**src/rtl/mmio_io_responder.sv**
```systemverilog
// mmio_io_responder: IO-space responder beside the dual-port RAM.
// Accesses with addr MSB set hit four registers selected by addr[1:0]:
// debounced switches, LED register, button press edges (W1C) and an optional timer.
// Load data is registered, so it has the same 1-cycle latency as the RAM.
// Optional feature macro: MMIO_TIMER_EN (builds the timer and its prescaler).
module mmio_io_responder #(
    parameter int DATA_WIDTH     = 16,
    parameter int ADDR_WIDTH     = 16,
    parameter int BTN_WIDTH      = 4,
    parameter int DB_CYCLES      = 50000,
    parameter int TIMER_PRESCALE = 50000
) (
    input  logic                  clk,
    input  logic                  reset,
    input  logic [ADDR_WIDTH-1:0] addr,
    input  logic [DATA_WIDTH-1:0] wr_data,
    input  logic                  write,
    input  logic [DATA_WIDTH-1:0] sw,
    input  logic [BTN_WIDTH-1:0]  btn,
    output logic [DATA_WIDTH-1:0] rd_data,
    output logic                  io_hit_q,
    output logic [DATA_WIDTH-1:0] leds
);

    localparam int DBW = (DB_CYCLES > 1) ? $clog2(DB_CYCLES) : 1;
    localparam logic [DBW-1:0] DB_LAST = DBW'(DB_CYCLES - 1);

    logic                  hit, ld, st;
    logic [1:0]            sel;
    logic                  db_tick;
    logic [DBW-1:0]        db_cnt_q, db_cnt_d;
    logic [DATA_WIDTH-1:0] sw_s1_q, sw_s2_q, sw_smp_q, sw_smp_d, sw_stb_q, sw_stb_d;
    logic [BTN_WIDTH-1:0]  btn_s1_q, btn_s2_q, btn_smp_q, btn_smp_d, btn_stb_q, btn_stb_d;
    logic [BTN_WIDTH-1:0]  btn_rise, edge_clr, edge_q, edge_d;
    logic [DATA_WIDTH-1:0] leds_q, leds_d, rd_q, rd_d, rd_mux, timer_val;
    logic                  hit_q, hit_d;

    // Middle address bits only create aliases of the four registers.
    logic unused_addr;
    assign unused_addr = ^addr[ADDR_WIDTH-2:2];

    // Access decode.
    always_comb begin
        hit = addr[ADDR_WIDTH-1];
        ld  = hit & ~write;
        st  = hit & write;
        sel = addr[1:0];
    end

    // Debounce: shared tick; a level is accepted when two consecutive ticks see the same vector.
    always_comb begin
        db_tick   = (db_cnt_q == DB_LAST);
        db_cnt_d  = db_tick ? '0 : db_cnt_q + 1'b1;
        sw_smp_d  = sw_smp_q;
        sw_stb_d  = sw_stb_q;
        btn_smp_d = btn_smp_q;
        btn_stb_d = btn_stb_q;
        if (db_tick) begin
            sw_smp_d  = sw_s2_q;
            btn_smp_d = btn_s2_q;
            if (sw_s2_q == sw_smp_q)
                sw_stb_d = sw_s2_q;
            if (btn_s2_q == btn_smp_q)
                btn_stb_d = btn_s2_q;
        end
        btn_rise = btn_stb_d & ~btn_stb_q;
    end

`ifdef MMIO_TIMER_EN
    localparam logic [15:0] PRE_LAST = 16'(TIMER_PRESCALE - 1);
    logic [15:0]           presc_q, presc_d;
    logic [DATA_WIDTH-1:0] timer_q, timer_d;

    // Free-running timer; a store reloads it and restarts the prescaler.
    always_comb begin
        presc_d = (presc_q == PRE_LAST) ? '0 : presc_q + 1'b1;
        timer_d = (presc_q == PRE_LAST) ? timer_q + 1'b1 : timer_q;
        if (st && sel == 2'd3) begin
            timer_d = wr_data;
            presc_d = '0;
        end
    end

    // Timer state.
    always_ff @(posedge clk) begin
        if (reset) begin
            presc_q <= '0;
            timer_q <= '0;
        end else begin
            presc_q <= presc_d;
            timer_q <= timer_d;
        end
    end

    assign timer_val = timer_q;
`else
    logic unused_cfg;
    assign unused_cfg = (TIMER_PRESCALE < 1);
    assign timer_val  = '0;
`endif

    // Register updates and load mux; loads see state from before this edge's updates.
    always_comb begin
        leds_d   = (st && sel == 2'd1) ? wr_data : leds_q;
        edge_clr = (st && sel == 2'd2) ? wr_data[BTN_WIDTH-1:0] : '0;
        edge_d   = (edge_q & ~edge_clr) | btn_rise;
        case (sel)
            2'd0:    rd_mux = sw_stb_q;
            2'd1:    rd_mux = leds_q;
            2'd2:    rd_mux = DATA_WIDTH'(edge_q);
            default: rd_mux = timer_val;
        endcase
        rd_d  = ld ? rd_mux : rd_q;
        hit_d = ld;
    end

    // State registers; reset overrides any same-edge access.
    always_ff @(posedge clk) begin
        if (reset) begin
            db_cnt_q  <= '0;
            sw_s1_q   <= '0;
            sw_s2_q   <= '0;
            sw_smp_q  <= '0;
            sw_stb_q  <= '0;
            btn_s1_q  <= '0;
            btn_s2_q  <= '0;
            btn_smp_q <= '0;
            btn_stb_q <= '0;
            edge_q    <= '0;
            leds_q    <= '0;
            rd_q      <= '0;
            hit_q     <= 1'b0;
        end else begin
            db_cnt_q  <= db_cnt_d;
            sw_s1_q   <= sw;
            sw_s2_q   <= sw_s1_q;
            sw_smp_q  <= sw_smp_d;
            sw_stb_q  <= sw_stb_d;
            btn_s1_q  <= btn;
            btn_s2_q  <= btn_s1_q;
            btn_smp_q <= btn_smp_d;
            btn_stb_q <= btn_stb_d;
            edge_q    <= edge_d;
            leds_q    <= leds_d;
            rd_q      <= rd_d;
            hit_q     <= hit_d;
        end
    end

    assign rd_data  = rd_q;
    assign io_hit_q = hit_q;
    assign leds     = leds_q;

endmodule

```
**config.mk**
```make
export PLATFORM = asap7
export DESIGN_NAME = mmio_io_responder
export DESIGN_NICKNAME = d
export VERILOG_FILES = /design/src/rtl/mmio_io_responder.sv
export SDC_FILE = /design/constraint.sdc
export NUM_CORES = 1
export LEC_CHECK = 0
export BUFFER_PORTS_ARGS = -buffer_cell BUFx2_ASAP7_75t_R
export CAP_MARGIN = 10
export CORE_UTILIZATION = 55
export CORNER = TC
export DETAILED_ROUTE_END_ITERATION = 10
export PLACE_DENSITY = 0.78
export SYNTH_ARGS = -nofsm -noshare
export SYNTH_HDL_FRONTEND = slang
export SYNTH_SLANG_ARGS = --single-unit
```
**constraint.sdc**
```tcl
# times in ps, capacitances in fF
create_clock -name clk -period 590 [get_ports clk]
set_clock_uncertainty 5 [all_clocks]
set_input_delay 29.5 -clock clk [delete_from_list [all_inputs] [get_ports clk]]
set_output_delay 29.5 -clock clk [all_outputs]
set_load 5 [all_outputs]
```
==> out/results.ini <==
[run_status]
status=finished, final reports clean

[global_routing]
grt_busiest_layer=M2
m3_usage=0.153
grt_max_degree=75
use_m4=0.0355
grt_overflow=0
use_m2=0.199
grt_pass1_wl_mm=2.14
grt_pass1_vias=4773
grt_usage=0.0839

[floorplan]
rows=43
die_y_um=13.9
dieWidth_um=13.9
start_util=0.565
die-area_um2=193
io_pins=88
core-area_um2=138

[yosys]
netlist_instances=568
synth_cell_type_count=23
ys_warn_count=1
synth_nets=623
synth_top_area_share=0.497
yosys-top-cells-count=133 x DFFHQNx1, 79 x INVx1, 72 x OA211x2
syn_area_um2=78.0
synthTopCellsByArea=DFFHQNx1 50%, OA211x2 11%, NAND2x1 7.7%
yosysTopAreaCell=DFFHQNx1
ys_seq_elements=133
avgSynthCellArea_um2=0.137
synthFlopType=DFFHQNx1
ys_seq_area_frac=0.497
yosysMostFrequentCell=DFFHQNx1
async_flop_share=0

[pwr]
vdd_drop_max_v=0.00276
cellLeakagePower_uw=0.0896
pwr-share-comb=0.090
p_seq_frac=0.446
swShare=0.211
power_density_nw_per_um2=6540
p_sw_uw=133
power.share.clock=0.464
intPower_uw=496

[sta]
fin_setup_tns_ps=0
period_needed_ps=439
setup_viol=0
max_freq_ghz=2.28
tightest_slew_ps=268
hold_viol=0
period_share=0.743
maxSlewHeadroom=0.162
rsz0062_at_grt=false
fin_ws_ps=151
drv_slew=0

[finish]
layout.cells.non_filler=824
nNetsFinal=782
antennaDiodeCount=0
layout-drive-gt1-share=0.492
fill_cells=625
syn2layout_area_growth_pct=23.3

[clock_network]
cts_buffers=17
cts.sinks=133
post_cts_resize_count=0
cts_buffer_depth=2
cts_root_buffer=BUFx4
cts_max_level=4
clk_pin_slew_ps=14
cts_hold_buf=98
cts_tree=done
cts_setup_buffers=0
insertion_delay_ps=82

[placed_design]
dp_slack_ps=156
portBuffers=74
gp_congestion=0.548
hpwl_um=834
dp_cells=696

[routing]
drc_errors=0
wl_m2_um=542
drt_first_iter_violations=133
routedWlPerCell_um=1.56
wl_mm=1.29
vias_per_cell=6.23
first_pass_iters=4
ant_nets=0
vias=5134
wl_m3_um=589
wl_m4_um=127

[critical_path]
arrival_ps=500
crit_fanout=35
worstSetupPathType=reg -> reg
critPathLaunchType=flip-flop
r2r-start=db_cnt_q[0]
crit_path_end_kind=flip-flop
crit_start=db_cnt_q[0]
required_ps=652

[hold_path]
hold_path_startpoint=wr_data[1]
hp-class=in -> reg

[run]
max_cap_viol_count=0

[layout by cell type (no fill, tap or decap), drive strengths merged]
cell / instances
OR2: 2
AND2: 31
AO32: 4
XOR2: 22
BUF: 201
AND3: 16
INV: 83
OR3: 23
XNOR2: 1
NOR2: 26
NAND2: 69
OAI21: 6
DFFHQN: 133
OR5: 3
OA21: 28
OR4: 13
AND4: 1
OA211: 72
AO21: 4
[kinds of logic after synthesis]
group / count (synthesis) / synth area share
DFF: 133 / 0.497
AOI/OAI and AO/OA: 114 / 0.164
and+or+nand+nor: 184 / 0.212
xor gates and xnor gates: 23 / 0.0473
buffers and inverters: 114 / 0.0800
[worst max-delay path, stage by stage, from the launching register on]
cell	delay (ps)
DFFHQNx1	71
OR4x1	53
OR4x1	45
OR3x1	111
BUFx3	75
NAND2x1	19
OA211x2	29
[metrics by stage]
step                      instance area [µm²]   util  hold WS (ps)  power, µW
after floorplan                          78.0      -          27.1        323
after global placement                   83.4  0.605          44.0        333
after detailed placement                 83.4  0.605          44.1        333
after CTS                                96.2  0.697          1.38        631
after global routing                     96.2  0.697          1.79        642
final                                    96.2  0.697          3.41        629
[power by group through the flow]
stage               clock network (µW)  registers, µW  logic (µW)
detailed placement                   0            288        45.6
global placement                     0            288        45.2
floorplan                            0            287        35.9
CTS                                294            280        56.3
finish                             292            280        56.8
global route                       303            280        59.5
[final cells by class]
type	instances	area [µm²]	share of cell area
Multi-Input combinational cell	321	33.0	0.343
Sequential cell	133	38.8	0.403
Tap cell	86	2.51	0.0261
Clock inverter	4	0.292	0.00303
Clock buffer	26	5.37	0.0558
Inverter	79	3.47	0.0361
Timing Repair Buffer	175	12.8	0.133
[path summary, 6_finish.rpt]
path	endpoint	cells past startpoint	slack (ps)
worst min register to register	sw_s2_q[12]	1	40
worst min-delay path	edge_q[1]	5	3
worst max register to register	sw_smp_q[0]	6	151
worst max-delay path	sw_smp_q[0]	6	151
[routing by layer]
| layer | up-vias | share of wire |
|---|---|---|
| M1 | 2187 | - |
| M7 | - | 0 |
| M6 | 0 | 0 |
| M3 | 229 | 0.46 |
| M4 | 32 | 0.099 |
| M2 | 2686 | 0.42 |
| M5 | 0 | 0.022 |
[registers in the layout (all words and copies together), names as in the netlist, 16 cells and up]
register / flops
sw_smp_q: 16
db_cnt_q: 16
sw_s1_q: 16
sw_s2_q: 16
sw_stb_q: 16
leds: 16
rd_data: 16
Power figures use the tool's default switching activity.
